<file path="src/rtl/cdb_arbiter_pkg.sv">
// Shared definitions for the common-data-bus arbiter: unit indices, reserved tag, widths.
package cdb_arbiter_pkg;

    localparam int CDB_NUM_UNITS = 5;
    localparam int CDB_TAG_W     = 8;
    localparam int CDB_DATA_W    = 32;
    localparam int CDB_W         = CDB_TAG_W + CDB_DATA_W;
    localparam int CDB_MAX_WAIT  = 7;

    localparam int UNIT_LW  = 0;
    localparam int UNIT_SW  = 1;
    localparam int UNIT_ADD = 2;
    localparam int UNIT_MUL = 3;
    localparam int UNIT_MV  = 4;

    // Tag meaning "no pending producer"; never a legal result tag on the bus.
    localparam logic [CDB_TAG_W-1:0] NO_TAG = 8'h7F;

    typedef enum logic [0:0] {
        ST_IDLE  = 1'b0,
        ST_BCAST = 1'b1
    } cdb_state_e;

endpackage

</file>
<file path="src/rtl/cdb_arbiter_rr_pick.sv">
// Combinational rotate-priority picker: first set mask bit scanning upward from rr, wrapping.
module cdb_arbiter_rr_pick #(
    parameter int N    = 5,
    parameter int RR_W = 3
) (
    input  logic [N-1:0]    mask,
    input  logic [RR_W-1:0] rr,
    output logic [N-1:0]    onehot,
    output logic            any
);

    int idx_s;

    // Scan N positions starting at rr; the first set bit wins.
    always_comb begin
        onehot = '0;
        any    = 1'b0;
        idx_s  = 0;
        for (int k = 0; k < N; k++) begin
            idx_s = int'(rr) + k;
            if (idx_s >= N) begin
                idx_s = idx_s - N;
            end else begin
                idx_s = idx_s;
            end
            if (!any && mask[idx_s]) begin
                onehot[idx_s] = 1'b1;
                any           = 1'b1;
            end else begin
                any = any;
            end
        end
    end

endmodule

</file>
<file path="src/rtl/cdb_arbiter.sv">
// Common data bus arbiter: one functional-unit result broadcast per cycle, round-robin.
// Optional starvation guard enabled by defining CDB_STARVE_GUARD_EN.
module cdb_arbiter
    import cdb_arbiter_pkg::*;
#(
    parameter int NUM_UNITS = CDB_NUM_UNITS,
    parameter int TAG_W     = CDB_TAG_W,
    parameter int DATA_W    = CDB_DATA_W,
    parameter int MAX_WAIT  = CDB_MAX_WAIT
) (
    input  logic                        clk,
    input  logic                        rst_n,
    input  logic [NUM_UNITS-1:0]        req,
    input  logic [NUM_UNITS*TAG_W-1:0]  tag_in,
    input  logic [NUM_UNITS*DATA_W-1:0] data_in,
    output logic [NUM_UNITS-1:0]        grant,
    output logic                        cdb_valid,
    output logic [TAG_W-1:0]            cdb_tag,
    output logic [DATA_W-1:0]           cdb_data,
    output logic                        err_tag
);

    localparam int RR_W = (NUM_UNITS > 1) ? $clog2(NUM_UNITS) : 1;
    localparam logic [TAG_W-1:0] NO_TAG_S = TAG_W'(NO_TAG);

    cdb_state_e             state_r, state_nx_s;
    logic [RR_W-1:0]        rr_r, rr_nx_s;
    logic [NUM_UNITS-1:0]   grant_r;
    logic [TAG_W-1:0]       cdb_tag_r;
    logic [DATA_W-1:0]      cdb_data_r;
    logic                   err_tag_r;

    logic [NUM_UNITS-1:0]   elig_s;
    logic [NUM_UNITS-1:0]   pick_oh_s;
    logic                   pick_any_s;
    logic [NUM_UNITS-1:0]   win_oh_s;
    logic                   win_any_s;
    logic [RR_W-1:0]        win_idx_s;
    logic [TAG_W-1:0]       win_tag_s;
    logic [DATA_W-1:0]      win_data_s;
    logic                   rsvd_s;
    logic                   bcast_s;

    // A unit granted last cycle may still show its old result, so it sits out this edge.
    assign elig_s = req & ~grant_r;

    cdb_arbiter_rr_pick #(
        .N    (NUM_UNITS),
        .RR_W (RR_W)
    ) u_rr_pick (
        .mask   (elig_s),
        .rr     (rr_r),
        .onehot (pick_oh_s),
        .any    (pick_any_s)
    );

`ifdef CDB_STARVE_GUARD_EN
    logic [2:0]           wait_cnt_r [NUM_UNITS];
    logic [NUM_UNITS-1:0] starve_s;
    logic [NUM_UNITS-1:0] starve_oh_s;

    // Starved units override round-robin; lowest index wins among them.
    always_comb begin
        starve_s    = '0;
        starve_oh_s = '0;
        for (int i = 0; i < NUM_UNITS; i++) begin
            starve_s[i] = elig_s[i] && (wait_cnt_r[i] >= 3'(MAX_WAIT));
        end
        for (int i = NUM_UNITS - 1; i >= 0; i--) begin
            if (starve_s[i]) begin
                starve_oh_s    = '0;
                starve_oh_s[i] = 1'b1;
            end else begin
                starve_oh_s = starve_oh_s;
            end
        end
        if (|starve_s) begin
            win_oh_s  = starve_oh_s;
            win_any_s = 1'b1;
        end else begin
            win_oh_s  = pick_oh_s;
            win_any_s = pick_any_s;
        end
    end

    // Saturating per-unit wait counters.
    always_ff @(posedge clk or negedge rst_n) begin
        if (!rst_n) begin
            for (int i = 0; i < NUM_UNITS; i++) begin
                wait_cnt_r[i] <= 3'd0;
            end
        end else begin
            for (int i = 0; i < NUM_UNITS; i++) begin
                if (!req[i] || win_oh_s[i]) begin
                    wait_cnt_r[i] <= 3'd0;
                end else if (wait_cnt_r[i] != 3'd7) begin
                    wait_cnt_r[i] <= wait_cnt_r[i] + 3'd1;
                end else begin
                    wait_cnt_r[i] <= wait_cnt_r[i];
                end
            end
        end
    end
`else
    assign win_oh_s  = pick_oh_s;
    assign win_any_s = pick_any_s;
`endif

    // Winner index and its result fields.
    always_comb begin
        win_idx_s  = '0;
        win_tag_s  = '0;
        win_data_s = '0;
        for (int i = 0; i < NUM_UNITS; i++) begin
            if (win_oh_s[i]) begin
                win_idx_s  = RR_W'(i);
                win_tag_s  = tag_in[i*TAG_W +: TAG_W];
                win_data_s = data_in[i*DATA_W +: DATA_W];
            end else begin
                win_idx_s = win_idx_s;
            end
        end
    end

    // Reserved-tag winners are acknowledged but never put on the bus.
    assign rsvd_s  = win_any_s && (win_tag_s == NO_TAG_S);
    assign bcast_s = win_any_s && !rsvd_s;

    // Next-state and round-robin pointer update.
    always_comb begin
        state_nx_s = state_r;
        rr_nx_s    = rr_r;
        case (state_r)
            ST_IDLE: begin
                if (bcast_s) begin
                    state_nx_s = ST_BCAST;
                end else begin
                    state_nx_s = ST_IDLE;
                end
            end
            ST_BCAST: begin
                if (bcast_s) begin
                    state_nx_s = ST_BCAST;
                end else begin
                    state_nx_s = ST_IDLE;
                end
            end
            default: state_nx_s = ST_IDLE;
        endcase
        if (win_any_s) begin
            if (win_idx_s == RR_W'(NUM_UNITS - 1)) begin
                rr_nx_s = '0;
            end else begin
                rr_nx_s = win_idx_s + RR_W'(1);
            end
        end else begin
            rr_nx_s = rr_r;
        end
    end

    // State, pointer and registered bus outputs.
    always_ff @(posedge clk or negedge rst_n) begin
        if (!rst_n) begin
            state_r    <= ST_IDLE;
            rr_r       <= '0;
            grant_r    <= '0;
            cdb_tag_r  <= NO_TAG_S;
            cdb_data_r <= '0;
            err_tag_r  <= 1'b0;
        end else begin
            state_r   <= state_nx_s;
            rr_r      <= rr_nx_s;
            grant_r   <= win_oh_s;
            cdb_tag_r <= bcast_s ? win_tag_s : NO_TAG_S;
            if (bcast_s) begin
                cdb_data_r <= win_data_s;
            end else begin
                cdb_data_r <= cdb_data_r;
            end
            err_tag_r <= err_tag_r | rsvd_s;
        end
    end

    assign grant     = grant_r;
    assign cdb_valid = (state_r == ST_BCAST);
    assign cdb_tag   = cdb_tag_r;
    assign cdb_data  = cdb_data_r;
    assign err_tag   = err_tag_r;

endmodule

</file>
<file path="config.mk">
export PLATFORM = asap7
export DESIGN_NAME = cdb_arbiter
export DESIGN_NICKNAME = d
export VERILOG_FILES = /design/src/rtl/cdb_arbiter_pkg.sv /design/src/rtl/cdb_arbiter_rr_pick.sv /design/src/rtl/cdb_arbiter.sv
export SDC_FILE = /design/constraint.sdc
export NUM_CORES = 1
export LEC_CHECK = 0
export ABC_CLOCK_PERIOD_IN_PS = 805
export BUFFER_PORTS_ARGS = -buffer_cell BUFx2_ASAP7_75t_R
export CAP_MARGIN = 10
export CORE_ASPECT_RATIO = 1.1
export CORE_MARGIN = 1
export CORE_UTILIZATION = 42
export CORNER = WC
export DETAILED_ROUTE_END_ITERATION = 10
export PLACE_DENSITY_LB_ADDON = 0.1
export RECOVER_POWER = 100
export SETUP_SLACK_MARGIN = 15.0
export SLEW_MARGIN = 5
export SYNTH_ARGS = -nofsm -noshare
export SYNTH_HDL_FRONTEND = slang
export SYNTH_SLANG_ARGS = --single-unit
</file>
<file path="constraint.sdc">
# times in ps, capacitances in fF
create_clock -name clk -period 805 [get_ports clk]
set_input_delay 201.25 -clock clk [delete_from_list [all_inputs] [get_ports clk]]
set_output_delay 201.25 -clock clk [all_outputs]
set_load 2 [all_outputs]
</file>
==> results of run 1 <==
## metal layers
layer,GRT usage (%),vias up,wire [um]
M1,-,2240,-
M2,23.4,3055,574
M3,24.1,507,862
M4,7.12,136,288
M5,4.96,0,139
M6,0,0,0
M7,0,-,0
## logic make-up (layout without fill, tap and decap cells)
| group | after synthesis | after routing | synth area share, % |
|---|---|---|---|
| flops | 50 | 50 | 33.6 |
| other cells | 1 | 50 | 0.0774 |
| buf+inv | 88 | 389 | 9.96 |
| simple gates | 107 | 108 | 17.1 |
| compound gates | 165 | 165 | 39.0 |
| xor+xnor | 1 | 1 | 0.310 |
## critical path, stage by stage (launching register included)
cell,delay (ps)
DFFASRHQNx1,101
BUFx6f,43
BUFx3,38
AND2x2,37
NAND2x1,27
OA22x2,47
OAI21x1,29
BUFx2,37
AND3x1,23
OA21x2,39
OR4x2,81
AO222x2,70
AO221x1,54
AND5x1,46
AO31x2,43
BUFx6f,38
INVx8,19
OA21x2,36
## worst paths after layout
| path | startpoint | to | slack (ps) | cells past startpoint |
|---|---|---|---|---|
| worst max-delay path | rr_r[0] | cdb_data[9] | -37 | 17 |
| worst min-delay path | cdb_data[19] | cdb_data[19] | 105 | 2 |
| worst max register to register | rr_r[0] | cdb_data[9] | -37 | 17 |
| worst min register to register | cdb_data[19] | cdb_data[19] | 105 | 2 |
| max in group asynchronous | rst_n | cdb_tag[5] | 439 | 2 |
| min in group asynchronous | rst_n | cdb_data[12] | 127 | 1 |
## state kept, by name, summed over array words and instances (netlist names)
register   cells
cdb_data      32
cdb_tag        8
grant          5
rr_r           3
cdb_valid      1
err_tag        1
## cells in the final DEF, fill, tap and decap left out, drive strengths merged
cell type and n:
AND2 20, AND3 10, AND4 4, AND5 2
AO21 11, AO22 34, AO221 13, AO222 41
AO31 1, AO32 6, AOI21 2, AOI211 2
AOI221 2, BUF 333, DFFASRHQN 50, INV 56
NAND2 16, NAND3 2, NOR2 4, OA21 42
OA211 5, OA22 1, OAI21 5, OR2 9
OR3 37, OR4 4, TIEHI 50, XNOR2 1
## cell type report
type	count	area share (%)
clock buffer	6	0.695
clock inverter	2	0.191
inverter	53	2.99
multi-input combinational	274	38.5
sequential	50	22.6
tap	88	3.06
tie	50	2.61
timing repair buffer	327	29.2
timing repair inverter	1	0.139
## what timing repair did
| action | in CTS | in global routing |
|---|---|---|
| endpoints found under the setup margin | 33 | 33 |
| pin swaps | 3 | 2 |
| endpoints found under the hold margin | 0 | 0 |
| cloned | 3 | 0 |
| setup buffers | 10 | 1 |
| gates resized for setup | 16 | 0 |
## through the flow
stage          std cells  setup WS, ps  setup TNS [ps]  hold slack [ps]  util, %
6_report             851         -37.0           -1087              105     64.1
5_1_grt              851         -56.3           -1720              108     64.1
4_1_cts              850         -22.3            -674              106     64.1
3_5_place_dp         829          -109           -3478              105     62.5
3_3_place_gp         829         -99.0           -3177              106     62.5
2_1_floorplan        461         -73.6           -2335              116        -
==> flow_summary.yaml, run 1 <==
outcome:
  status: "complete, but fails checks"
  violations: "negative setup slack"
sta:
  fin_crit_ps: 842
  period_share_pct: 105
  finalSetupViolations: 33
  maxSlewViolCount: 0
  timing.fmax_mhz: 1190
  fin_ws_ps: -37.0
  worstMarginPinSlew_ps: 227
  hold_viol: 0
  fin_skew_ps: 5.88
  slew_headroom_pct: 29.1
  grt_setup_unrepaired: "yes"
placement:
  io_buffer_count: 253
  post_dp_cell_area_um2: 81.8
  dp.final_hpwl_um: 1520
  place.gp.congestion: 0.609
clock_tree:
  cts_max_level: 2
  holdBufCountCts: 0
  clock_latency_ps: 85
  clk_pin_slew_ps: 41
  numCtsBuffers: 5
  cts_tree: "built"
  root_buffer: "BUFx4"
  clkSinkCount: 50
  clockBufferDepth: 2
die:
  die_area_um2: 185
  ios: 254
  die_w_um: 13.1
  die_y_um: 14.2
  core.rowCount: 44
  start_util_pct: 43.2
  core_area_um2: 131
synth:
  synth.distinct_cells: 34
  synth_area_um2: 56.5
  synthCells: 412
  yosysTopAreaCell: "DFFASRHQNx1"
  seq_area_frac_synth_pct: 33.6
  syn_avg_cell_area_um2: 0.137
  synth_ff_type: "DFFASRHQNx1"
  synthArstFlopShare_pct: 100
  ys_top_cells_by_count: "DFFASRHQNx1, INVx1, OA21x2, AO222x2, OR3x1"
  yosys_warnings: 1
  synth_seq_cells: 50
  netlist_top_cells_area: "DFFASRHQNx1, AO222x2, AO22x1"
  synth_top_area_share_pct: 33.6
global_routing:
  grt_pass1_vias: 6016
  grt_pass1_wl_um: 2850
  grtUsageTotal_pct: 12.2
  overflow: 0
  grt_max_degree: 32
cells_and_area:
  area_growth_pct: 48.6
  multi_input_area_um2: 32.3
  stdcell_area_um2: 84.0
  drive_gt1_share_pct: 61.1
  nNetsFinal: 969
  diodes: 0
  fillers: 765
  register_area_um2: 19.0
critical_path:
  crit_path_end_kind: "flip-flop"
  cp_max_fo: 17
  path_class: "reg2reg"
  start_kind: "flip-flop"
  arrival_ps: 901
  required_ps: 864
run:
  maxCapViolations: 0
routing:
  drt_iter0_markers: 168
  first_pass_iters: 4
  vias_per_cell: 6.98
  drtAntennaViolNets: 0
  drt_wl_total_um: 1860
  dr_total_vias: 5938
  drc: 0
  wl_per_cell_um: 2.19
worst_hold_path:
  min-delay-path-class: "reg2reg"
Power of run 1 is not shown: default switching activity piles up to over one toggle a cycle in this logic, so the estimate is an artifact.
==> run 2, diff against run 1 <==
CELL_PAD_IN_SITES_DETAIL_PLACEMENT = 2   (was not set)
CELL_PAD_IN_SITES_GLOBAL_PLACEMENT = 2   (was not set)
CORE_UTILIZATION = 24   (was 42)
==> run 2 against run 1 <==
The flow still finishes with violations (negative setup slack). Clock skew shrank 0.53 ps. Critical endpoint is now cdb_data[23]. Via count up 2.3%. Clock-buffer cell count is the same. Final cell count increased by 3.6%. Global-route usage is 3.4 points lower. Worst hold slack about the same. Critical path depth unchanged. Wire length increased by 24%. Register-to-register slack got worse by 25 ps.
==> flow_summary.yaml, run 2 (synthesized netlist as in run 1, its figures left out) <==
outcome:
  status: "complete, but fails checks"
  violations: "negative setup slack"
sta:
  worstMarginPinSlew_ps: 254
  timing.fmax_mhz: 1150
  hold_viol: 0
  slew_headroom_pct: 20.6
  fin_crit_ps: 866
  period_share_pct: 108
  finalSetupViolations: 33
  maxSlewViolCount: 0
  fin_ws_ps: -61.5
  grt_setup_unrepaired: "yes"
  fin_skew_ps: 5.34
global_routing:
  overflow: 0
  grt_pass1_vias: 6215
  use_m4_pct: 5.19
  gr-usage-m2_pct: 16.7
  grt_max_degree: 37
  grtUsageTotal_pct: 8.76
  busiest_layer: "M3"
  m3_usage_pct: 17.8
  grt_pass1_wl_um: 3310
critical_path:
  crit_path_end_kind: "flip-flop"
  slowest_stage: "DFFASRHQNx1"
  required_ps: 890
  critPathTopFamily: "compound AO/OA/AOI/OAI gates"
  start_kind: "flip-flop"
  cpMostUsedCell: "BUFx6f"
  cp_max_fo: 6
  cp_cell_sequence: "BUFx6f > BUFx3 > NOR2x1 > AND2x2 > AO32x1 > AO221x1 > AND4x1 > OA211x2 > OR4x1 > BUFx6f > AO222x2 > AO221x1 > AND5x2 > AO31x2 > BUFx6f > OR3x1 > OA21x2"
  cp.buffers_inverters: 4
  cpPeakStageDelay_ps: 94
  arrival_ps: 951
  path_class: "reg2reg"
die:
  ios: 254
  die_area_um2: 301
  core.rowCount: 59
  die_y_um: 18.1
  start_util_pct: 24.3
  die_w_um: 16.6
  core_area_um2: 232
routing:
  first_pass_iters: 4
  vias_per_cell: 6.89
  drt_wl_total_um: 2310
  drt_iter0_markers: 131
  drtAntennaViolNets: 0
  wl_per_cell_um: 2.62
  dr_total_vias: 6077
  drc: 0
placement:
  dp.final_hpwl_um: 1860
  place.gp.congestion: 0.589
  io_buffer_count: 253
cells_and_area:
  diodes: 0
  final_cell_mix: "BUFx2, INVx1, DFFASRHQNx1, TIEHIx1, OA21x2"
  mostFrequentLayoutCell: "BUFx2"
  area_growth_pct: 51.7
  fillers: 1488
  largest_register_ffs: 32
  nNetsFinal: 970
  fin_util_pct: 36.9
  drive_gt1_share_pct: 61.3
clock_tree:
  clkSinkCount: 50
  holdBufCountCts: 0
  cts_max_level: 2
  clockBufferDepth: 2
  clock_latency_ps: 87
  clk_pin_slew_ps: 45
  cts_tree: "built"
  numCtsBuffers: 5
  root_buffer: "BUFx4"
run:
  maxCapViolations: 0
worst_hold_path:
  min-delay-path-class: "reg2reg"
## run 2: area by class of cell
type | instances | area, um^2 | area share, %
timing repair buffer | 328 | 25.1 | 29.3
inverter | 53 | 2.48 | 2.89
clock inverter | 2 | 0.146 | 0.170
tie | 50 | 2.19 | 2.55
multi-input combinational | 274 | 32.6 | 38.0
clock buffer | 6 | 0.685 | 0.800
sequential | 50 | 19.0 | 22.1
tap | 118 | 3.44 | 4.02
timing repair inverter | 1 | 0.102 | 0.119
## run 2: path summary, 6_finish.rpt
kind,to,startpoint,slack (ps),cells past startpoint
min reg2reg,err_tag,err_tag,105,2
max in group asynchronous,cdb_data[9],rst_n,489,2
min,err_tag,err_tag,105,2
max,cdb_data[23],rr_r[0],-61,17
max reg2reg,cdb_data[23],rr_r[0],-61,17
min in group asynchronous,cdb_tag[7],rst_n,118,1
## run 2: worst min-delay path, cell delays in order, from the launching register on
cell         delay (ps)
DFFASRHQNx1          84
INVx1                15
OR2x2                35
## run 2: through the flow
stage / instances / TNS, ps / instance area (um^2) / hold slack [ps] / setup slack [ps]
after floorplan: 461 / -2335 / 58.9 / 116 / -73.6
after detailed placement: 864 / -3818 / 83.0 / 106 / -119
after global placement: 864 / -3678 / 83.0 / 106 / -114
final: 882 / -1870 / 85.7 / 105 / -61.5
after CTS: 872 / -1796 / 83.9 / 104 / -57.5
after global routing: 882 / -2637 / 85.7 / 109 / -86.0
## run 2: layer usage
metal,vias up,wire (um)
M1,2241,-
M2,3267,807
M3,406,1100
M4,157,257
M5,4,153
M6,2,0
M7,-,0
## run 2: what timing repair did
item	CTS	global route
setup buffers	0	5
pin swaps	0	24
gates resized for setup	2	24
cloned	0	5
endpoints found under the setup margin	33	33
Power of run 2 is left out for the same reason.
==> run 3, diff against run 2 <==
SETUP_SLACK_MARGIN = 30.0   (was 15.0)
==> run 3 against run 2 <==
The run still ends with negative setup slack unresolved. Sequential cell count unchanged. Utilization stayed put. Clock skew hardly changed. Sequential share of layout area unchanged. Wire length about the same. Global-route usage unchanged. Critical path depth unchanged. Clock-buffer cell count stayed put. Critical endpoint unchanged.
==> flow_summary.yaml, run 3 (synthesized netlist as in run 1, its figures left out) <==
clock_tree:
  cts_max_level: 2
  clkSinkCount: 50
  cts_tree: "built"
  clock_latency_ps: 87
  clk_pin_slew_ps: 45
  root_buffer: "BUFx4"
  numCtsBuffers: 5
  clockBufferDepth: 2
routing:
  drc: 0
  first_pass_iters: 4
  dr_total_vias: 6083
  drt_iter0_markers: 126
  drt_wl_total_um: 2310
  drtAntennaViolNets: 0
  wl_m4_um: 258
  wl_m3_um: 1100
  vias_per_cell: 6.90
  wl_per_cell_um: 2.62
  m2_length_um: 805
die:
  core_area_um2: 232
  core.rowCount: 59
  die_area_um2: 301
  start_util_pct: 24.3
  die_y_um: 18.1
  die_w_um: 16.6
  ios: 254
global_routing:
  grt_pass1_wl_um: 3310
  grt_max_degree: 37
  grt_pass1_vias: 6215
  overflow: 0
  grtUsageTotal_pct: 8.76
cells_and_area:
  fin_util_pct: 36.9
  drive_gt1_share_pct: 61.3
  largest_register_ffs: 32
  diodes: 0
  nNetsFinal: 970
  final_cell_mix: "BUFx2, INVx1, DFFASRHQNx1, TIEHIx1, OA21x2"
  mostFrequentLayoutCell: "BUFx2"
  final_cells: 882
  area_growth_pct: 51.7
sta:
  finalSetupViolations: 33
  period_share_pct: 108
  fin_skew_ps: 5.34
  maxSlewViolCount: 0
  fin_ws_ps: -61.8
  hold_viol: 0
  slew_headroom_pct: 20.6
  timing.fmax_mhz: 1150
  fin_setup_tns_ps: -1880
  worstMarginPinSlew_ps: 254
  fin_crit_ps: 867
  grt_setup_unrepaired: "yes"
critical_path:
  cp.buffers_inverters: 4
  start_kind: "flip-flop"
  cpMostUsedCell: "BUFx6f"
  critPathTopFamily: "compound AO/OA/AOI/OAI gates"
  cp_max_fo: 6
  slowest_stage: "DFFASRHQNx1"
  required_ps: 890
  cpPeakStageDelay_ps: 94
  path_class: "reg2reg"
  crit_path_end_kind: "flip-flop"
  cp_cell_sequence: "BUFx6f > BUFx3 > NOR2x1 > AND2x2 > AO32x1 > AO221x1 > AND4x1 > OA211x2 > OR4x1 > BUFx6f > AO222x2 > AO221x1 > AND5x2 > AO31x2 > BUFx6f > OR3x1 > OA21x2"
  arrival_ps: 952
outcome:
  status: "complete, but fails checks"
  violations: "negative setup slack"
worst_hold_path:
  min-delay-path-class: "reg2reg"
placement:
  dpl.cell_count: 864
  io_buffer_count: 253
  dp.final_hpwl_um: 1860
  place.gp.congestion: 0.589
run:
  maxCapViolations: 0
run 3: per-stage QoR:
stage	worst slack, ps	instance area, um^2	hold slack, ps
final	-61.8	85.7	105
after floorplan	-73.6	58.9	116
after detailed placement	-119	83.0	106
after global routing	-86.0	85.7	109
after global placement	-114	83.0	106
after CTS	-57.5	83.9	104
run 3: path summary, 6_finish.rpt:
path / startpoint / endpoint / slack (ps) / cells past startpoint
max reg2reg: rr_r[0] / cdb_data[23] / -62 / 17
min in group asynchronous: rst_n / cdb_tag[7] / 119 / 1
max in group asynchronous: rst_n / cdb_data[9] / 489 / 2
max: rr_r[0] / cdb_data[23] / -62 / 17
min reg2reg: err_tag / err_tag / 105 / 2
min: err_tag / err_tag / 105 / 2
run 3: worst reg2reg max path, stage delays in order (launching register included):
cell and delay, ps:
DFFASRHQNx1 94, BUFx6f 37, BUFx3 30, NOR2x1 18
AND2x2 35, AO32x1 50, AO221x1 63, AND4x1 32
OA211x2 47, OR4x1 74, BUFx6f 38, AO222x2 66
AO221x1 56, AND5x2 56, AO31x2 55, BUFx6f 40
OR3x1 44, OA21x2 28
run 3: layout make-up:
cell class	count	area, um^2
Fill cell	1488	147
Multi-Input combinational cell	274	32.6
Timing Repair Buffer	328	25.1
Sequential cell	50	19.0
Tap cell	118	3.44
Inverter	53	2.48
Tie cell	50	2.19
Clock buffer	6	0.685
Clock inverter	2	0.146
Timing Repair inverter	1	0.102
run 3: per-layer routing:
layer  track usage (%)  share of wire (%)  vias up
M7                   0                  0        -
M2                16.7                 35     3267
M3                17.8                 47      412
M4                5.19                 11      157
M1                   -                  -     2241
M6                   0                  0        2
M5                3.26                6.6        4
run 3: repair_timing:
action | CTS | global route
cloned | 0 | 5
setup buffers | 0 | 5
gates resized for setup | 2 | 24
hold buffers | 0 | 0
setup endpoints to repair | 33 | 35
pin swaps | 0 | 24
endpoints found under the hold margin | 0 | 0
Power of run 3 is left out for the same reason.
